Note: the PDK is modified. The flow below ran on ASAP7 with modified .lib files, in which the cells' delays, pin capacitances and power were randomly rescaled. The results are therefore not those of the original ASAP7. The other PDK files (.lef, .gds, wire RC) are unchanged.

--- config.mk ---
export PLATFORM = asap7
export DESIGN_NAME = uart_rx_sampler
export DESIGN_NICKNAME = d
export VERILOG_FILES = /design/src/rtl/uart_pkg.sv /design/src/rtl/uart_bit_sync.sv /design/src/rtl/uart_rx_sampler.sv
export SDC_FILE = /design/constraint.sdc
export NUM_CORES = 1
export LEC_CHECK = 0
export BC_NLDM_LIB_FILES = /design/modified/asap7sc7p5t_AO_RVT_FF_nldm_211120.lib /design/modified/asap7sc7p5t_INVBUF_RVT_FF_nldm_220122.lib /design/modified/asap7sc7p5t_OA_RVT_FF_nldm_211120.lib /design/modified/asap7sc7p5t_SIMPLE_RVT_FF_nldm_211120.lib /design/modified/asap7sc7p5t_SEQ_RVT_FF_nldm_220123.lib
export BUFFER_PORTS_ARGS = -buffer_cell BUFx4_ASAP7_75t_R
export CELL_PAD_IN_SITES_DETAIL_PLACEMENT = 0
export CELL_PAD_IN_SITES_GLOBAL_PLACEMENT = 1
export CORE_ASPECT_RATIO = 2
export CORE_UTILIZATION = 45
export CORNER = BC
export CTS_CLUSTER_SIZE = 30
export DETAILED_ROUTE_END_ITERATION = 7
export GPL_TIMING_DRIVEN = 0
export PLACE_DENSITY_LB_ADDON = 0.12
export SETUP_SLACK_MARGIN = 50.0
export SYNTH_ARGS = -nofsm -noshare
export SYNTH_HDL_FRONTEND = slang
export SYNTH_HIERARCHICAL = 1
export SYNTH_MINIMUM_KEEP_SIZE = 0
export SYNTH_SLANG_ARGS = --single-unit
export TNS_END_PERCENT = 50
--- constraint.sdc ---
# times in ps, capacitances in fF
create_clock -name clk -period 200 [get_ports clk]
set_input_delay 20 -clock clk [delete_from_list [all_inputs] [get_ports clk]]
set_output_delay 20 -clock clk [all_outputs]
set_load 2 [all_outputs]
--- src/rtl/uart_pkg.sv ---
// Shared types, default constants and helpers for the UART receive path.
package uart_pkg;

  localparam int DEF_OVERSAMPLE = 16;
  localparam int DEF_DATA_BITS  = 8;

  typedef enum logic [2:0] {
    IDLE,
    START,
    DATA,
    STOP,
    WAIT_IDLE
  } rx_state_e;

  function automatic logic maj3(input logic a, input logic b, input logic c);
    return (a & b) | (a & c) | (b & c);
  endfunction

endpackage

--- src/rtl/uart_bit_sync.sv ---
// Multi-flop synchronizer for an asynchronous single-bit input.
// Resets to 1 so an idle-high line never looks like an edge out of reset.
module uart_bit_sync #(
  parameter int STAGES = 2
) (
  input  logic clk,
  input  logic rst_n,
  input  logic async_bit,
  output logic sync_bit
);

  logic [STAGES-1:0] ff;

  always_ff @(posedge clk or negedge rst_n) begin
    if (!rst_n) ff <= '1;
    else        ff <= (ff << 1) | STAGES'(async_bit);
  end

  assign sync_bit = ff[STAGES-1];

endmodule

--- src/rtl/uart_rx_sampler.sv ---
// Oversampling 8N1 UART receiver: 3-sample majority vote around mid-bit,
// false-start rejection, and stop-bit framing check with one-clk pulses.
module uart_rx_sampler
  import uart_pkg::*;
#(
  parameter int OVERSAMPLE  = DEF_OVERSAMPLE,
  parameter int DATA_BITS   = DEF_DATA_BITS,
  parameter int SYNC_STAGES = 2
) (
  input  logic                 clk,
  input  logic                 rst_n,
  input  logic                 rx_tick,
  input  logic                 uart_rx_in,
  output logic [DATA_BITS-1:0] rx_data_out,
  output logic                 rx_data_valid,
  output logic                 rx_frame_err
);

  localparam int TW = $clog2(OVERSAMPLE);
  localparam int BW = (DATA_BITS > 1) ? $clog2(DATA_BITS) : 1;
  localparam logic [TW-1:0] T_LO  = TW'(OVERSAMPLE/2 - 1);
  localparam logic [TW-1:0] T_MID = TW'(OVERSAMPLE/2);
  localparam logic [TW-1:0] T_HI  = TW'(OVERSAMPLE/2 + 1);
  localparam logic [TW-1:0] T_END = TW'(OVERSAMPLE - 1);
  localparam logic [BW-1:0] B_END = BW'(DATA_BITS - 1);

  logic rxs;

  uart_bit_sync #(.STAGES(SYNC_STAGES)) u_sync (
    .clk       (clk),
    .rst_n     (rst_n),
    .async_bit (uart_rx_in),
    .sync_bit  (rxs)
  );

  rx_state_e            state_q, state_d;
  logic [TW-1:0]        tick_q, tick_d;
  logic [BW-1:0]        bit_q, bit_d;
  logic [1:0]           smp_q, smp_d;
  logic [DATA_BITS-1:0] shreg_q, shreg_d;
  logic [DATA_BITS-1:0] data_d;
  logic                 valid_d, err_d;
  logic                 maj;

  always_ff @(posedge clk or negedge rst_n) begin
    if (!rst_n) begin
      state_q       <= IDLE;
      tick_q        <= '0;
      bit_q         <= '0;
      smp_q         <= '0;
      shreg_q       <= '0;
      rx_data_out   <= '0;
      rx_data_valid <= 1'b0;
      rx_frame_err  <= 1'b0;
    end else begin
      state_q       <= state_d;
      tick_q        <= tick_d;
      bit_q         <= bit_d;
      smp_q         <= smp_d;
      shreg_q       <= shreg_d;
      rx_data_out   <= data_d;
      rx_data_valid <= valid_d;
      rx_frame_err  <= err_d;
    end
  end

  // Third sample is the live rxs, so the vote resolves on tick M+1 itself.
  assign maj = maj3(smp_q[1], smp_q[0], rxs);

  always_comb begin
    state_d = state_q;
    tick_d  = tick_q;
    bit_d   = bit_q;
    smp_d   = smp_q;
    shreg_d = shreg_q;
    data_d  = rx_data_out;
    valid_d = 1'b0;
    err_d   = 1'b0;

    if (rx_tick) begin
      if (state_q == START || state_q == DATA || state_q == STOP) begin
        tick_d = (tick_q == T_END) ? '0 : tick_q + 1'b1;
        if (tick_q == T_LO || tick_q == T_MID) smp_d = {smp_q[0], rxs};
      end

      case (state_q)
        IDLE: begin
          if (!rxs) begin
            state_d = START;
            tick_d  = '0;
          end
        end
        START: begin
          if (tick_q == T_HI && maj) begin
            state_d = IDLE;
            tick_d  = '0;
          end else if (tick_q == T_END) begin
            state_d = DATA;
            bit_d   = '0;
          end
        end
        DATA: begin
          if (tick_q == T_HI) shreg_d = {maj, shreg_q[DATA_BITS-1:1]};
          if (tick_q == T_END) begin
            if (bit_q == B_END) begin
              state_d = STOP;
              bit_d   = '0;
            end else begin
              bit_d = bit_q + 1'b1;
            end
          end
        end
        STOP: begin
          // Decide early so a start edge right after the stop bit is caught.
          if (tick_q == T_HI) begin
            tick_d = '0;
            if (maj) begin
              data_d  = shreg_q;
              valid_d = 1'b1;
              state_d = IDLE;
            end else begin
              err_d   = 1'b1;
              state_d = WAIT_IDLE;
            end
          end
        end
        WAIT_IDLE: begin
          if (rxs) state_d = IDLE;
        end
        default: state_d = IDLE;
      endcase
    end
  end

endmodule

--- asap7_excerpts/config.mk ---
# Some lines of asap7/config.mk
# A value set with ?= is a default, which the design's own settings replace.
export DONT_USE_CELLS          = *x1p*_ASAP7* *xp*_ASAP7*
export DONT_USE_CELLS          += SDF* ICG*
export IO_PLACER_H             ?= M4
export IO_PLACER_V             ?= M5
export PLACE_DENSITY ?= 0.60
export MIN_ROUTING_LAYER       ?= M2
export MIN_CLK_ROUTING_LAYER   ?= M4
export MAX_ROUTING_LAYER       ?= M7
--- asap7_excerpts/tech.lef ---
# Some lines of asap7/lef/asap7_tech_1x_201209.lef
LAYER M2
  TYPE ROUTING ;
  DIRECTION HORIZONTAL ;
  WIDTH 0.018 ;
  PITCH 0.045 0.036 ;
END M2
LAYER M3
  TYPE ROUTING ;
  DIRECTION VERTICAL ;
  PITCH 0.036 ;
  WIDTH 0.018 ;
END M3
LAYER M4
  TYPE ROUTING ;
  DIRECTION HORIZONTAL ;
  PITCH 0.048 ;
  WIDTH 0.024 ;
END M4
LAYER M5
  TYPE ROUTING ;
  DIRECTION VERTICAL ;
  PITCH 0.048 ;
  WIDTH 0.024 ;
END M5
LAYER M6
  TYPE ROUTING ;
  DIRECTION HORIZONTAL ;
  PITCH 0.064 ;
  WIDTH 0.032 ;
END M6
LAYER M7
  TYPE ROUTING ;
  DIRECTION VERTICAL ;
  PITCH 0.064 ;
  WIDTH 0.032 ;
  TYPE ROUTING ;
  DIRECTION VERTICAL ;
END M7
# Some lines of asap7/lef/asap7sc7p5t_28_R_1x_220121a.lef
SITE asap7sc7p5t
  CLASS CORE ;
  SIZE 0.054 BY 0.270 ;
END asap7sc7p5t
--- asap7_excerpts/setRC.tcl ---
# Some lines of asap7/setRC.tcl
# kohm/um and fF/um, for estimates until the routed wires are extracted.
set_layer_rc -layer M2 -resistance 4.62311E-02 -capacitance 1.84542E-01
set_layer_rc -layer M3 -resistance 3.63251E-02 -capacitance 1.53955E-01
set_layer_rc -layer M4 -resistance 2.03083E-02 -capacitance 1.89434E-01
set_layer_rc -layer M5 -resistance 1.93005E-02 -capacitance 1.71593E-01
set_layer_rc -layer M6 -resistance 1.18619E-02 -capacitance 1.76146E-01
set_layer_rc -layer M7 -resistance 1.25311E-02 -capacitance 1.47030E-01
set_wire_rc -signal -resistance 3.23151E-02 -capacitance 1.73323E-01
set_wire_rc -clock -resistance 5.13971E-02 -capacitance 1.44549E-01
--- asap7_excerpts/modified/cells.lib ---
/* modified .lib (not the original values) */
/* An excerpt, not the whole library; the values are the modified ones that the flow read. Cells:
   for some kinds of gate, the type with the most instances after synthesis of the first run. Some
   cells of the worst setup path after synthesis of the first run are included. Some of that path's
   arcs have their delay table, with only the index points near the path's slews and loads. Further
   tables are examples, with their first few index points only. Units and nominal conditions, the
   same in each file, are given once. Everything else is left out. */
/* /design/modified/asap7sc7p5t_AO_RVT_FF_nldm_211120.lib (modified) */
library (asap7sc7p5t_AO_RVT_FF_nldm_211120) {
  delay_model : table_lookup;
  capacitive_load_unit (1,ff);
  leakage_power_unit : "1pW";
  time_unit : "1ps";
  voltage_unit : "1V";
  nom_voltage : 0.77;
  lu_table_template (delay_template_7x7_x1) {
    variable_1 : input_net_transition;
    variable_2 : total_output_net_capacitance;
  }
  cell (AOI21x1_ASAP7_75t_R) {
    area : 0.11664;
    leakage_power () {
      value : 83.2164;
    }
    pin (Y) {
      direction : output;
      function : "(!A1 * !B) + (!A2 * !B)";
      timing () {
        related_pin : "A1";
        timing_sense : negative_unate;
        timing_type : combinational;
        cell_rise (delay_template_7x7_x1) {
          index_1 ("5, 10");
          index_2 ("0.36, 0.72, 1.44");
          values ( \
            "5.31164, 6.23389, 7.99109", \
            "6.14843, 7.17368, 8.96132" \
          );
        }
      }
    }
    pin (A1) {
      direction : input;
      capacitance : 1.36377;
    }
    pin (A2) {
      direction : input;
      capacitance : 1.19875;
    }
    pin (B) {
      direction : input;
      capacitance : 1.36578;
    }
  }
}
/* /design/modified/asap7sc7p5t_INVBUF_RVT_FF_nldm_220122.lib (modified) */
library (asap7sc7p5t_INVBUF_RVT_FF_nldm_211120) {
  lu_table_template (delay_template_7x7_x1) {
    variable_1 : input_net_transition;
    variable_2 : total_output_net_capacitance;
  }
  cell (BUFx12f_ASAP7_75t_R) {
    area : 0.26244;
    pin (Y) {
      direction : output;
      function : "A";
      timing () {
        related_pin : "A";
        timing_sense : positive_unate;
        timing_type : combinational;
        cell_rise (delay_template_7x7_x1) {
          index_1 ("10, 20, 40");
          index_2 ("5.76, 11.52");
          values ( \
            "12.3598, 14.0852", \
            "14.6738, 16.4192", \
            "17.8451, 19.6195" \
          );
        }
      }
    }
    pin (A) {
      direction : input;
      capacitance : 3.64245;
    }
  }
  cell (BUFx6f_ASAP7_75t_R) {
    area : 0.1458;
    leakage_power () {
      value : 425.316;
    }
    pin (Y) {
      direction : output;
      function : "A";
      timing () {
        related_pin : "A";
        timing_sense : positive_unate;
        timing_type : combinational;
        cell_rise (delay_template_7x7_x1) {
          index_1 ("5, 10, 20");
          index_2 ("5.76, 11.52, 23.04, 46.08");
          values ( \
            "11.9768, 14.7087, 19.7262, 29.4544", \
            "13.4341, 16.1423, 21.1578, 30.8531", \
            "15.8101, 18.53, 23.5759, 33.291" \
          );
        }
      }
    }
    pin (A) {
      direction : input;
      capacitance : 1.86642;
    }
  }
  cell (INVx1_ASAP7_75t_R) {
    area : 0.04374;
    leakage_power () {
      value : 51.5336;
    }
    pin (Y) {
      direction : output;
      function : "!A";
    }
    pin (A) {
      direction : input;
      capacitance : 0.683716;
    }
  }
  cell (INVx2_ASAP7_75t_R) {
    area : 0.05832;
    pin (Y) {
      direction : output;
      function : "!A";
      timing () {
        related_pin : "A";
        timing_sense : negative_unate;
        timing_type : combinational;
        cell_rise (delay_template_7x7_x1) {
          index_1 ("20, 40");
          index_2 ("2.88, 5.76");
          values ( \
            "12.5018, 17.5812", \
            "16.5957, 23.4877" \
          );
        }
      }
    }
    pin (A) {
      direction : input;
      capacitance : 1.32045;
    }
  }
}
/* /design/modified/asap7sc7p5t_OA_RVT_FF_nldm_211120.lib (modified) */
library (asap7sc7p5t_OA_RVT_FF_nldm_211120) {
  lu_table_template (delay_template_7x7_x1) {
    variable_1 : input_net_transition;
    variable_2 : total_output_net_capacitance;
  }
  power_lut_template (power_template_7x7_x1) {
    variable_1 : input_transition_time;
    variable_2 : total_output_net_capacitance;
  }
  cell (OA21x2_ASAP7_75t_R) {
    area : 0.10206;
    leakage_power () {
      value : 145.623;
    }
    pin (Y) {
      direction : output;
      function : "(A1 * B) + (A2 * B)";
      timing () {
        related_pin : "A2";
        timing_sense : positive_unate;
        timing_type : combinational;
        cell_rise (delay_template_7x7_x1) {
          index_1 ("5, 10");
          index_2 ("1.44, 2.88");
          values ( \
            "11.4107, 13.3153", \
            "12.4444, 14.3487" \
          );
        }
      }
      internal_power () {
        related_pin : "B";
        when : "(!A1 * A2)";
        rise_power (power_template_7x7_x1) {
          index_1 ("5, 10");
          index_2 ("1.44, 2.88, 5.76");
          values ( \
            "0.234366, 0.245212, 0.257298", \
            "0.227998, 0.238124, 0.250852" \
          );
        }
      }
    }
    pin (A1) {
      direction : input;
      capacitance : 0.661642;
    }
    pin (A2) {
      direction : input;
      capacitance : 0.693884;
    }
    pin (B) {
      direction : input;
      capacitance : 0.680863;
    }
  }
}
/* /design/modified/asap7sc7p5t_SIMPLE_RVT_FF_nldm_211120.lib (modified) */
library (asap7sc7p5t_SIMPLE_RVT_FF_nldm_250407) {
  lu_table_template (delay_template_7x7) {
    variable_1 : input_net_transition;
    variable_2 : total_output_net_capacitance;
  }
  power_lut_template (power_template_7x7) {
    variable_1 : input_transition_time;
    variable_2 : total_output_net_capacitance;
  }
  cell (AND2x2_ASAP7_75t_R) {
    area : 0.08748;
    cell_leakage_power : 81.3367;
    leakage_power () {
      value : 81.3367;
    }
    pin (Y) {
      direction : output;
      function : "(A * B)";
    }
    pin (A) {
      direction : input;
      capacitance : 0.689943;
    }
    pin (B) {
      direction : input;
      capacitance : 0.703953;
    }
  }
  cell (AND3x1_ASAP7_75t_R) {
    area : 0.08748;
    pin (Y) {
      direction : output;
      function : "(A * B * C)";
      timing () {
        related_pin : "A";
        timing_sense : positive_unate;
        timing_type : combinational;
        cell_rise (delay_template_7x7) {
          index_1 ("20, 40, 80");
          index_2 ("1.44, 2.88, 5.76, 11.52");
          values ( \
            "19.3085, 23.1415, 30.0231, 43.1612", \
            "22.2663, 26.1981, 33.219, 46.4119", \
            "26.4472, 30.3376, 37.3368, 50.6615" \
          );
        }
      }
    }
    pin (A) {
      direction : input;
      capacitance : 0.797053;
    }
    pin (B) {
      direction : input;
      capacitance : 0.747185;
    }
    pin (C) {
      direction : input;
      capacitance : 0.787409;
    }
  }
  cell (MAJx2_ASAP7_75t_R) {
    area : 0.13122;
    cell_leakage_power : 190.632;
    leakage_power () {
      value : 190.632;
    }
    pin (Y) {
      direction : output;
      function : "(A * B) + (A * C) + (B * C)";
      timing () {
        related_pin : "A";
        timing_sense : positive_unate;
        timing_type : combinational;
        cell_rise (delay_template_7x7) {
          index_1 ("5, 10");
          index_2 ("1.44, 2.88");
          values ( \
            "15.5736, 17.983", \
            "16.9271, 19.3328" \
          );
        }
      }
    }
    pin (A) {
      direction : input;
      capacitance : 0.712896;
    }
    pin (B) {
      direction : input;
      capacitance : 1.35076;
    }
    pin (C) {
      direction : input;
      capacitance : 1.16322;
    }
  }
  cell (NAND2x1_ASAP7_75t_R) {
    area : 0.08748;
    cell_leakage_power : 99.311;
    leakage_power () {
      value : 99.311;
    }
    pin (Y) {
      direction : output;
      function : "(!A) + (!B)";
      timing () {
        related_pin : "A";
        timing_sense : negative_unate;
        timing_type : combinational;
        cell_rise (delay_template_7x7) {
          index_1 ("5, 10");
          index_2 ("0.72, 1.44");
          values ( \
            "7.36719, 9.26934", \
            "8.92428, 10.8378" \
          );
        }
      }
      internal_power () {
        related_pin : "B";
        rise_power (power_template_7x7) {
          index_1 ("5, 10, 20");
          index_2 ("0.72, 1.44, 2.88");
          values ( \
            "0.157985, 0.172729, 0.186219", \
            "0.144092, 0.156883, 0.171762", \
            "0.13918, 0.146832, 0.157099" \
          );
        }
      }
    }
    pin (A) {
      direction : input;
      capacitance : 1.49978;
    }
    pin (B) {
      direction : input;
      capacitance : 1.50196;
    }
  }
  cell (NOR2x1_ASAP7_75t_R) {
    area : 0.08748;
    cell_leakage_power : 55.5062;
    leakage_power () {
      value : 55.5062;
    }
    pin (Y) {
      direction : output;
      function : "(!A * !B)";
      timing () {
        related_pin : "A";
        timing_sense : negative_unate;
        timing_type : combinational;
        cell_rise (delay_template_7x7) {
          index_1 ("5, 10");
          index_2 ("0.72, 1.44");
          values ( \
            "5.14832, 6.5817", \
            "6.07307, 7.5522" \
          );
        }
      }
    }
    pin (A) {
      direction : input;
      capacitance : 1.08944;
    }
    pin (B) {
      direction : input;
      capacitance : 1.10419;
    }
  }
  cell (OR4x1_ASAP7_75t_R) {
    area : 0.10206;
    cell_leakage_power : 66.2414;
    leakage_power () {
      value : 66.2414;
    }
    pin (Y) {
      direction : output;
      function : "(A) + (B) + (C) + (D)";
      timing () {
        related_pin : "A";
        timing_sense : positive_unate;
        timing_type : combinational;
        cell_rise (delay_template_7x7) {
          index_1 ("5, 10, 20");
          index_2 ("0.72, 1.44, 2.88");
          values ( \
            "7.24975, 8.74663, 11.5539", \
            "8.28562, 9.7843, 12.5998", \
            "9.71352, 11.2421, 14.0815" \
          );
        }
      }
    }
    pin (A) {
      direction : input;
      capacitance : 0.788316;
    }
    pin (B) {
      direction : input;
      capacitance : 0.736374;
    }
    pin (C) {
      direction : input;
      capacitance : 0.734801;
    }
    pin (D) {
      direction : input;
      capacitance : 0.756532;
    }
  }
  cell (TIEHIx1_ASAP7_75t_R) {
    area : 0.04374;
    cell_leakage_power : 1.47024;
    leakage_power () {
      value : 1.47024;
    }
    pin (H) {
      direction : output;
      function : "1";
    }
  }
  cell (XNOR2x1_ASAP7_75t_R) {
    area : 0.17496;
    cell_leakage_power : 210.876;
    leakage_power () {
      value : 210.876;
    }
    pin (Y) {
      direction : output;
      function : "(A * B) + (!A * !B)";
      timing () {
        related_pin : "A";
        timing_sense : non_unate;
        timing_type : combinational;
        cell_rise (delay_template_7x7) {
          index_1 ("5, 10");
          index_2 ("0.72, 1.44, 2.88");
          values ( \
            "7.78407, 9.86399, 13.8608", \
            "9.43063, 11.4714, 15.4649" \
          );
        }
      }
    }
    pin (A) {
      direction : input;
      capacitance : 2.53864;
    }
    pin (B) {
      direction : input;
      capacitance : 2.56585;
    }
  }
}
/* /design/modified/asap7sc7p5t_SEQ_RVT_FF_nldm_220123.lib (modified) */
library (asap7sc7p5t_SEQ_RVT_FF_nldm_220123) {
  lu_table_template (delay_template_7x7) {
    variable_1 : input_net_transition;
    variable_2 : total_output_net_capacitance;
  }
  power_lut_template (passive_power_template_7x1) {
    variable_1 : input_transition_time;
  }
  cell (DFFASRHQNx1_ASAP7_75t_R) {
    area : 0.37908;
    leakage_power () {
      value : 234.525;
    }
    pin (QN) {
      direction : output;
      function : "IQN";
      timing () {
        related_pin : "CLK";
        timing_sense : non_unate;
        timing_type : rising_edge;
        cell_fall (delay_template_7x7) {
          index_1 ("5, 10");
          index_2 ("2.88, 5.76");
          values ( \
            "51.8998, 62.5928", \
            "53.6069, 64.2966" \
          );
        }
      }
    }
    pin (CLK) {
      direction : input;
      capacitance : 0.669192;
      internal_power () {
        when : "(!D * !RESETN * !SETN * !QN)";
        rise_power (passive_power_template_7x1) {
          index_1 ("5, 10, 20");
          values ( \
            "0.217425, 0.214279, 0.211232" \
          );
        }
      }
    }
    pin (D) {
      direction : input;
      capacitance : 0.829161;
    }
    pin (RESETN) {
      direction : input;
      capacitance : 1.06787;
    }
    pin (SETN) {
      direction : input;
      capacitance : 1.54873;
    }
    ff (IQN,IQNN) {
      clear : "!SETN";
      clocked_on : "CLK";
      next_state : "!D";
      preset : "!RESETN";
    }
  }
}
# results with the modified .lib
; Word level (Yosys, flattened, before mapping)
; Cells that the tools add are included.
[op_classes]
add_sub_neg = 2
n_eq_ne = 17
mux = 28
n_bitwise = 6
n_reduce_logical = 11
[op_table]
columns = cell, n
row1 = $mux 3, 12
row2 = $mux 4, 5
row3 = $pmux 3 s5, 1
row4 = $eq 4x4->1 const B, 3
row5 = $pmux 4 s3, 1
row6 = $ne 2x1->1 const B, 5
row7 = $mux 1, 8
row8 = $reduce_and 7->1, 1
row9 = $eq 3x2->1 const B, 2
row10 = $eq 3x3->1 const B, 2
row11 = $pmux 3 s2, 1
row12 = $reduce_and 3->1, 2
row13 = $reduce_and 5->1, 1
row14 = $add 4x1->4 const B, 1
row15 = $eq 4x3->1 const B, 1
row16 = $ne 2x2->1 const B, 2
row17 = $reduce_and 4->1, 1
row18 = $add 3x1->3 const B, 1
row19 = $and 1x1->1, 3
row20 = $eq 3x1->1 const B, 1
row21 = $logic_not 3->1, 1
row22 = $logic_or 1x1->1, 3
row23 = $ne 3x1->1 const B, 1
row24 = $or 1x1->1, 2
row25 = other kinds (3), 3
[word_totals]
ff_bits = 32
input_bits = 4
out_inout_bits = 10
wordCells = 73

; Depth between registers and ports, before layout
; Gate-level depths: netlist of the first run.
[logic_depth]
depth_word = 7
ltp_mapped = 8
mapped_depth_nobuf = 6

; Cells and area by module
; The synthesis of the first run kept the hierarchy.
[by_module_without_submodules]
columns = module, n_inst, cells_per_inst, area_per_inst_um2
row1 = uart_rx_sampler, 1, 153, 23.022
row2 = uart_bit_sync, 1, 5, 0.948

; Worst setup path after synthesis of the first run
; No wires, ideal clock.
[synth_timing]
kind = register to register
start = reg state_q[1]
end = reg rx_data_out[0]
setup_time_ps = 16.2
arrival_ps = 170.8
required_time_ps = 183.8
setup_slack_ps = 13.1
path_stages_with_launch = 7
n_path_buf = 2
cell_sequence = DFFASRHQNx1 -> INVx2 -> AND3x1 -> AND4x1 -> BUFx6f -> BUFx12f -> OA21x2
[synth_via]
elab_chain_len = 2
[synth_rtl]
columns = item, line_no
row1 = from (decl), uart_rx_sampler.sv:36  ; rx_state_e state_q, state_d;
row2 = from (signal assigned), uart_rx_sampler.sv:56  ; state_q <= state_d;
row3 = $eq 3x2->1, uart_rx_sampler.sv:86  ; case (state_q)
row4 = $reduce_and 4->1 (no source line), n/a
row5 = to (signal assigned), uart_rx_sampler.sv:61  ; rx_data_out <= data_d;
row6 = to (decl), uart_rx_sampler.sv:14  ; output logic [DATA_BITS-1:0] rx_data_out,
; No other way between the ends.
; A chain may end at the register's enable or synchronous reset.

; Final worst setup path of the first run
[layout_timing]
start = reg tick_q[1]
end = reg state_q[1]
[layout_via]
elab_chain_len = 4
[layout_rtl]
columns = item, line_no
row1 = from (decl), uart_rx_sampler.sv:37  ; logic [TW-1:0] tick_q, tick_d;
row2 = from (signal assigned), uart_rx_sampler.sv:57  ; tick_q <= tick_d;
row3 = $eq 4x4->1, "uart_rx_sampler.sv:94, uart_rx_sampler.sv:115"
row4 = $logic_and 1x1->1, uart_rx_sampler.sv:94  ; if (tick_q == T_HI && maj) begin
row5 = $ne 3x1->1 (no source line) or $mux 3 (tied branches), n/a
row6 = $reduce_and 7->1 (no source line) or $pmux 3 s5 (tied branches), n/a
; Parallel ways exist; a longest one is shown, timed or not.

; Use of the excerpt's cells after synthesis of the first run
[synth_cell_usage]
columns = cell, n, area_um2
row1 = DFFASRHQNx1, 32, 12.131
row2 = INVx1, 20, 0.875
row3 = OA21x2, 16, 1.633
row4 = NAND2x1, 15, 1.312
row5 = AND2x2, 12, 1.050
row6 = AOI21x1, 9, 1.050
row7 = AND3x1, 6, 0.525
row8 = OR4x1, 5, 0.510
row9 = BUFx6f, 2, 0.292
row10 = MAJx2, 2, 0.262
row11 = INVx2, 2, 0.117
row12 = TIEHIx1, 2, 0.087
row13 = BUFx12f, 1, 0.262
row14 = XNOR2x1, 1, 0.175
row15 = NOR2x1, 1, 0.087
row16 = other types (12), 32, 3.601
row17 = all cells, 158, 23.970

; Cell delays on the worst setup path before layout of the first run
; No wires, ideal clock.
[synth_launch]
kind = register to register
launch_clock_arrival_ps = 0.0
[synth_path_arcs]
columns = cell, pins, edges, input_slew_ps, load_fF, cell_delay_ps
row1 = DFFASRHQNx1, CLK->QN, rise->fall, 0.0, 4.57, 56.5
row2 = INVx2, A->Y, fall->rise, 38.7, 5.03, 21.4
row3 = AND3x1, A->Y, rise->rise, 26.4, 3.27, 25.1
row4 = AND4x1, D->Y, rise->rise, 21.0, 1.87, 23.7
row5 = BUFx6f, A->Y, rise->rise, 14.8, 14.14, 18.4
row6 = BUFx12f, A->Y, rise->rise, 16.5, 7.88, 14.5
row7 = OA21x2, A2->Y, rise->rise, 7.9, 0.83, 11.2
[synth_path_end]
arrival_ps = 170.8
required_time_ps = 183.8
setup_slack_ps = 13.1

# results with the modified .lib
==> results_dict.tcl, run 1 <==
set metrics [dict create \
    outcome "completed" \
    ys_seq_elements 32 \
    seq_area_frac_synth_pct 50.61 \
    cp-end-kind "flip-flop" \
    diodes 0 \
    power_w 0.0006854 \
    final_antenna_net_count 0 \
    fillCellCount 283 \
    tightest_slew_ps 72.47 \
    cts_sinks 32 \
    io_pins 14 \
    cts-root-buf "BUFx2" \
    leakagePower_nw 23.52 \
    yosys.cell_types.count 27 \
    final_area_um2 32.41 \
    crit_type "flip-flop to flip-flop" \
    port_buffers 13 \
    clock_latency_ps 38 \
    whs_ps 4.195 \
    syn_inst 158 \
    syn2layout_area_growth_pct 35.22 \
    cp-start-kind "flip-flop" \
    overflow 0 \
    cpPeakStageDelay_ps 60 \
    dr.pass1.iters 2 \
    grt_max_degree 29 \
    wirelength_um 457 \
    yosys_warnings 33 \
    wl_per_cell_um 1.465 \
    dieArea_um2 88.21 \
    gp_congestion 0.5475 \
    route.detailed.drc 0 \
    die_h_um 12.32 \
    final_cell_mix "DFFASRHQNx1 (32), TIEHIx1 (32), BUFx3 (22), INVx1 (17), OA21x2 (16)" \
    drive_above_1_share_pct 42.44 \
    cpMaxStageDelayCell "DFFASRHQNx1" \
    cp_top_family "flip-flops" \
    cp_max_fo 5 \
    r2r_end "state_q[1]" \
    drv_cap 0 \
    r2r-start "tick_q[1]" \
    ff2ff_path_depth 6 \
    maxSlewViolCount 0 \
    crit_buf_inv 2 \
    cp.required_ps 224 \
    setup_viol 0 \
    place_inst 275 \
    vias 1704 \
    period_share_pct 92.72 \
    grt_pass1_wl_um 752 \
    finalNetCount 242 \
    arrival_ps 210 \
    cts.clk_slew.worst_paths_ps 23 \
    place_area_um2 28.96 \
    worstPathCellList "INVx1 > OR4x1 > BUFx3 > AO211x2 > OR5x1 > NAND2x1" \
    grt_pass1_vias 1643 \
    vias_per_cell 5.462 \
    place.detailed.hpwl_um 316.2 \
    drt-initial-drc-count 19 \
    hold_path_end "u_sync/ff[0]" \
    ir_drop_mv 9.038 \
    cts_made_buffers 5 \
    cts_max_level 2 \
    core_area_um2 51.25 \
    cts.path.max_buffers 2 \
    syn_area_um2 23.97 \
    clock_skew_ps 3.499 \
    power_density_mw_per_mm2 21150 \
    grt_usage_pct 6.762 \
    worstHoldStart "uart_rx_in" \
    post_synth.cell_area_avg_um2 0.1517 \
    cts_tree "built" \
    fmax_mhz 5393 \
    initial_core_util_pct 46.77 \
    min_path_type "primary input to flip-flop" \
    fp-row-count 37 \
    final-hold-violation-count 0 \
    r2r_slack_ps 15 \
    slew_headroom_pct 77.35 \
    rsz0062_at_grt "true" \
    hold_depth 3 \
    instances_no_fill 312 \
    tns_ps 0 \
    period_minus_slack_ps 185.4 \
    die_w_um 7.160 \
]
-- logic make-up (layout without fill, tap and decap cells) --
group / count (synthesis) / count (layout) / synth area share, %
AO/OA/AOI/OAI: 41 / 41 / 19.71
adder cells (fa/ha/maj): 2 / 2 / 1.095
buffers and inverters: 29 / 79 / 7.725
AND/OR/NAND/NOR: 50 / 50 / 19.10
XOR/XNOR: 2 / 2 / 1.399
flip-flops: 32 / 32 / 50.61
other: 2 / 32 / 0.3650
-- how the worst max path moves through the flow --
stage	startpoint	to	slack [ps]	cells after the start
detailed placement	state_q[1]	rx_data_out[6]	7	6
CTS	tick_q[1]	shreg_q[7]	19	6
floorplan	state_q[2]	state_q[1]	18	5
global placement	state_q[1]	rx_data_out[7]	9	6
finish	tick_q[1]	state_q[1]	15	6
global route	tick_q[1]	state_q[1]	12	6
-- metal layers --
layer	global-route usage, %	wire, µm
M7	0	0
M6	0	0
M5	2.470	14
M4	1.675	24
M3	16.35	283
M2	11.86	135
-- worst register-to-register path: stages (launching register included) --
cell and delay, ps:
DFFASRHQNx1 60, INVx1 17, OR4x1 26, BUFx3 17
AO211x2 21, OR5x1 23, NAND2x1 9
-- layout make-up --
class	instances	area [µm²]	area share [%]
Sequential cell	32	12.13	37.43
Multi-Input combinational cell	95	10.28	31.71
Timing Repair Buffer	43	3.980	12.28
Tap cell	74	2.158	6.658
Tie cell	32	1.400	4.318
Inverter	25	1.283	3.959
Buffer	4	0.6998	2.159
Clock buffer	5	0.3645	1.125
Clock inverter	2	0.1166	0.3599
-- Yosys cell counts --
cell type	n	share of area [%]
DFFASRHQNx1	32	51
INVx1	20	3.6
OA21x2	16	6.8
NAND2x1	15	5.5
AND2x2	12	4.4
AOI21x1	9	4.4
AO21x1	7	2.6
AND3x1	6	2.2
AND4x1	5	2.1
OR4x1	5	2.1
OAI21x1	4	1.9
AO211x2	3	2.9
INVx3	3	0.91
OR3x1	3	1.1
BUFx6f	2	1.2
INVx2	2	0.49
MAJx2	2	1.1
OR5x1	2	0.97
TIEHIx1	2	0.36
AO221x1	1	0.61
AO32x1	1	0.49
BUFx12f	1	1.1
BUFx3	1	0.36
NOR2x1	1	0.36
OR2x2	1	0.36
XNOR2x1	1	0.73
XNOR2x2	1	0.67
-- power by group --
part           internal [W]  switching, W  total, W
logic              0.000164      0.000209  0.000373
registers          0.000155     0.0000350  0.000190
clock network     0.0000242     0.0000981  0.000122
total              0.000344      0.000342  0.000685
-- registers in the layout (all words and copies together) (netlist names) --
register       flops
tick_q             4
bit_q              3
shreg_q            8
rx_data_out        8
rx_frame_err       1
u_sync/ff          2
smp_q              2
state_q            3
rx_data_valid      1
-- metrics by stage --
stage	setup WS (ps)	util [%]
after floorplan	18.26	-
after global routing	11.65	63.24
after detailed placement	7.018	56.50
after global placement	9.020	56.50
final	14.56	63.24
after CTS	18.91	61.51
-- timing repair --
item / 4_1_cts / 5_1_grt
setup buffers: 15 / 7
hold buffers: 6 / 0
resized for setup: 5 / 8
setup endpoints to repair: 28 / 28
pin swaps: 5 / 4
endpoints found under the hold margin: 34 / 0
cloned: 1 / 1
No activity file was read; power rests on OpenSTA's default activity.
==> run 2: changes to the inputs <==
--- a/config.mk
+++ b/config.mk
@@ -10,7 +10,7 @@
 export CELL_PAD_IN_SITES_DETAIL_PLACEMENT = 0
 export CELL_PAD_IN_SITES_GLOBAL_PLACEMENT = 1
 export CORE_ASPECT_RATIO = 2
-export CORE_UTILIZATION = 45
+export CORE_UTILIZATION = 44
 export CORNER = BC
 export CTS_CLUSTER_SIZE = 30
 export DETAILED_ROUTE_END_ITERATION = 7
==> constraint.sdc (replaced) <==
# times in ps, capacitances in fF
create_clock -name clk -period 160 [get_ports clk]
set_input_delay 16 -clock clk [delete_from_list [all_inputs] [get_ports clk]]
set_output_delay 16 -clock clk [all_outputs]
set_load 2 [all_outputs]
# results with the modified .lib
==> results_dict.tcl, run 2 (synthesized netlist as in run 1, its figures left out) <==
set metrics [dict create \
    outcome "finished, violations left" \
    violations "setup timing" \
    min_path_type "primary input to flip-flop" \
    syn2layout_area_growth_pct 35.40 \
    dr_wl_m4_um 20 \
    fp-row-count 38 \
    crit_type "flip-flop to flip-flop" \
    grt_use_m4_pct 2.190 \
    period_share_pct 114.0 \
    drv_cap 0 \
    power_w 0.0008452 \
    cts_sinks 32 \
    place.detailed.hpwl_um 319.7 \
    diodes 0 \
    fmax_mhz 5481 \
    cp.required_ps 184 \
    wirelength_m2_um 131 \
    cts-root-buf "BUFx2" \
    final_area_um2 32.46 \
    clock_latency_ps 39 \
    cts.clk_slew.worst_paths_ps 26 \
    grt_usage_pct 6.980 \
    leakagePower_nw 23.54 \
    use_m3_pct 17.44 \
    fin_ws_ps -22.45 \
    port_buffers 13 \
    setup_viol 28 \
    tightest_slew_ps 119.8 \
    dieArea_um2 89.79 \
    cts_made_buffers 5 \
    post-place-ws_ps -34.34 \
    clock_skew_ps 3.886 \
    overflow 0 \
    period_minus_slack_ps 182.4 \
    grt_pass1_vias 1672 \
    vias_per_cell 5.235 \
    cp-start-kind "flip-flop" \
    gp_congestion 0.4984 \
    final_antenna_net_count 0 \
    grt_pass1_wl_um 776 \
    tns_ps -423.7 \
    m3_length_um 283 \
    initial_core_util_pct 45.07 \
    maxSlewViolCount 0 \
    cp-end-kind "flip-flop" \
    arrival_ps 207 \
    die_h_um 12.44 \
    gr-max-usage-layer "M3" \
    dr.pass1.iters 3 \
    cts.path.max_buffers 2 \
    final-hold-violation-count 0 \
    ir_drop_mv 12.71 \
    cts_tree "built" \
    rsz0062_at_grt "true" \
    wirelength_um 451 \
    grt_use_m2_pct 11.01 \
    die_w_um 7.219 \
    slew_headroom_pct 62.56 \
    cp_max_fo 5 \
    vias 1649 \
    io_pins 14 \
    final_cell_mix "DFFASRHQNx1 (32), TIEHIx1 (32), INVx1 (18), BUFx3 (18), OA21x2 (16)" \
    largest_registers "rx_data_out (8), shreg_q (8), tick_q (4)" \
    drt-initial-drc-count 16 \
    finalNetCount 242 \
    route.detailed.drc 0 \
    cts_max_level 2 \
    power_density_mw_per_mm2 26040 \
    core_area_um2 53.19 \
    wl_per_cell_um 1.432 \
    drive_above_1_share_pct 42.26 \
    place_area_um2 29.01 \
    grt_max_degree 31 \
]
-- run 2: changes by cell type in the layout (fill, tap and decap cells not counted), sizes merged --
cell,delta
INV,+1
-- run 2: through the flow --
step / utilization (%) / hold slack (ps) / std cells
6_report: 61.02 / 10.26 / 315
5_1_grt: 61.02 / 7.430 / 315
4_1_cts: 60.66 / 8.928 / 313
3_5_place_dp: 54.55 / 20.36 / 277
3_3_place_gp: 54.55 / 20.33 / 277
2_1_floorplan: - / -12.63 / 188
-- run 2: area by class of cell --
| type | count | area [µm²] |
|---|---|---|
| fillers | 313 | 20.73 |
| clock buffers | 5 | 0.3645 |
| flip-flops and latches | 32 | 12.13 |
| tie cells | 32 | 1.400 |
| well taps | 76 | 2.216 |
| multi-input cells | 95 | 10.26 |
| plain buffers | 4 | 0.6998 |
| repair buffers | 43 | 3.922 |
| inverters | 25 | 1.254 |
| clock inverters | 3 | 0.2041 |
-- run 2: power by group --
part           internal (W)  leakage (nW)  switching (W)  total, W
logic              0.000194          18.5       0.000250  0.000445
registers          0.000194          4.47      0.0000422  0.000237
clock network     0.0000340         0.561       0.000130  0.000164
total              0.000423          23.5       0.000423  0.000845
-- run 2: routing by layer --
metal,up-vias,part of all wire (%)
M5,0,3.5
M3,41,63
M2,937,29
M4,18,4.4
M6,0,0
M7,-,0
M1,653,-
-- run 2: worst max-delay path: stages (launching register included) --
cell,delay [ps]
DFFASRHQNx1,54
BUFx6f,18
INVx4,6
AND4x1,23
AND4x1,24
BUFx6f,16
BUFx12f,12
OA21x2,11
-- run 2: timing repair --
action | in CTS | in global routing
pin swaps | 8 | 4
hold endpoints to repair | 34 | 0
cloned | 2 | 0
hold buffers | 10 | 0
setup buffers | 16 | 2
setup endpoints to repair | 40 | 40
resized for setup | 13 | 1
-- run 2: path summary, 6_finish.rpt --
path                                   to          from  slack [ps]  cells after the start
max reg2reg                rx_data_out[6]     tick_q[0]         -22                      7
min reg2reg                  u_sync/ff[1]  u_sync/ff[0]          39                      1
min in group asynchronous    u_sync/ff[1]         rst_n          13                      5
min                          u_sync/ff[0]    uart_rx_in          10                      4
max                        rx_data_out[6]     tick_q[0]         -22                      7
max in group asynchronous       tick_q[3]         rst_n          91                      5
==> run 3: changes to the inputs <==
--- a/config.mk
+++ b/config.mk
@@ -17,6 +17,7 @@
 export GPL_TIMING_DRIVEN = 0
 export PLACE_DENSITY_LB_ADDON = 0.12
 export SETUP_SLACK_MARGIN = 50.0
+export SKIP_CTS_REPAIR_TIMING = 1
 export SYNTH_ARGS = -nofsm -noshare
 export SYNTH_HDL_FRONTEND = slang
 export SYNTH_HIERARCHICAL = 1
# results with the modified .lib
==> results_dict.tcl, run 3 (synthesized netlist as in run 1, its figures left out) <==
set metrics [dict create \
    setup_viol 27 \
    fp-row-count 38 \
    maxSlewViolCount 0 \
    cts_max_level 2 \
    final-hold-violation-count 0 \
    post-place-ws_ps -34.34 \
    arrival_ps 211 \
    leakagePower_nw 23.64 \
    largest_registers "rx_data_out (8), shreg_q (8), tick_q (4)" \
    power_density_mw_per_mm2 25580 \
    clock_latency_ps 39 \
    final_antenna_net_count 0 \
    cp-end-kind "flip-flop" \
    r2r_slack_ps -25 \
    dr.pass1.iters 3 \
    cp_max_fo 6 \
    fmax_mhz 5393 \
    period_minus_slack_ps 185.4 \
    diodes 0 \
    place_inst 277 \
    vias_per_cell 5.210 \
    cts.path.max_buffers 2 \
    cts_made_buffers 5 \
    cts-root-buf "BUFx2" \
    overflow 0 \
    gp_congestion 0.4984 \
    finalNetCount 242 \
    grt_usage_pct 6.291 \
    io_pins 14 \
    violations "setup timing" \
    drt-initial-drc-count 4 \
    instances_no_fill 315 \
    drive_above_1_share_pct 41.84 \
    drv_cap 0 \
    r2r-start "tick_q[2]" \
    clock_skew_ps 3.978 \
    period_share_pct 115.9 \
    min_path_type "primary input to flip-flop" \
    rsz0062_at_grt "true" \
    ff2ff_path_depth 6 \
    initial_core_util_pct 45.07 \
    port_buffers 13 \
    cp-start-kind "flip-flop" \
    hold_path_end "u_sync/ff[0]" \
    cts_sinks 32 \
    cpPeakStageDelay_ps 66 \
    dieArea_um2 89.79 \
    die_w_um 7.219 \
    r2r_end "shreg_q[7]" \
    worstPathCellList "INVx1 > OR4x1 > OR5x1 > BUFx6f > NAND2x1 > OA21x2" \
    syn2layout_area_growth_pct 35.40 \
    cts_tree "built" \
    worstHoldStart "uart_rx_in" \
    vias 1641 \
    tightest_slew_ps 117.4 \
    grt_max_degree 33 \
    hold_depth 4 \
    route.detailed.drc 0 \
    place.detailed.hpwl_um 319.7 \
    whs_ps 9.891 \
    grt_pass1_wl_um 707 \
    cp.required_ps 186 \
    ir_drop_mv 11.20 \
    fillCellCount 318 \
    core_area_um2 53.19 \
    crit_type "flip-flop to flip-flop" \
    cts.clk_slew.worst_paths_ps 26 \
    grt_pass1_vias 1535 \
    final_cell_mix "DFFASRHQNx1 (32), TIEHIx1 (32), INVx1 (20), BUFx3 (18)" \
    slew_headroom_pct 63.30 \
    die_h_um 12.44 \
    outcome "finished, violations left" \
    power_w 0.0008302 \
    fin_ws_ps -25.42 \
    wirelength_um 442 \
    wl_per_cell_um 1.403 \
    cpMaxStageDelayCell "DFFASRHQNx1" \
]
==> run 3: cell types whose count changed in the layout (fill, tap and decap cells not counted) <==
cell | previous run | this run
INVx1 | 18 | 20
AND4x2 | 0 | 1
INVx2 | 5 | 3
AND4x1 | 5 | 4
BUFx2 | 15 | 16
AND2x4 | 2 | 3
BUFx4f | 1 | 0
AND2x2 | 10 | 9
==> run 3: how the worst max path moves through the flow <==
stage,to,startpoint,slack (ps)
6_report,shreg_q[7],tick_q[2],-25
5_1_grt,shreg_q[7],tick_q[2],-30
4_1_cts,rx_data_out[5],tick_q[3],-39
3_5_place_dp,rx_data_out[7],tick_q[3],-34
3_3_place_gp,rx_data_out[7],tick_q[3],-33
2_1_floorplan,state_q[1],state_q[2],-22
==> run 3: report_power, final <==
part,leakage [nW],switching (W),internal [W],total (W)
Sequential,4.47,0.0000475,0.000194,0.000242
Clock,0.561,0.000131,0.0000341,0.000165
Combinational,18.6,0.000238,0.000185,0.000423
==> run 3: cell type report <==
class / count / area (µm²) / share of cell area [%]
flip-flops and latches: 32 / 12.13 / 37.38
multi-input cells: 95 / 10.34 / 31.85
repair buffers: 43 / 3.878 / 11.95
well taps: 76 / 2.216 / 6.828
tie cells: 32 / 1.400 / 4.313
inverters: 25 / 1.225 / 3.774
plain buffers: 4 / 0.6998 / 2.156
clock buffers: 5 / 0.3645 / 1.123
clock inverters: 3 / 0.2041 / 0.6289
==> run 3: metal layers <==
| layer | wire [µm] | vias to the layer above | global-route usage [%] |
|---|---|---|---|
| M7 | 0 | - | 0 |
| M6 | 0 | 0 | 0 |
| M5 | 14 | 0 | 2.448 |
| M4 | 21 | 10 | 2.095 |
| M3 | 278 | 45 | 15.15 |
| M2 | 128 | 933 | 10.44 |
| M1 | - | 653 | - |
==> run 3: metrics by stage <==
stage	util (%)	setup TNS [ps]	area (µm²)
final	61.02	-471.3	32.46
after global routing	61.02	-570.6	32.46
after CTS	55.62	-769.5	29.58
after detailed placement	54.55	-648.9	29.01
after global placement	54.55	-599.2	29.01
after floorplan	-	-342.7	25.47
==> run 3: worst max-delay path, delay by kind of cell (launching register included) <==
| kind | cells | cell delay, ps |
|---|---|---|
| simple gates | 3 | 59 |
| compound gates | 1 | 13 |
| flops | 1 | 66 |
| buf+inv | 2 | 32 |
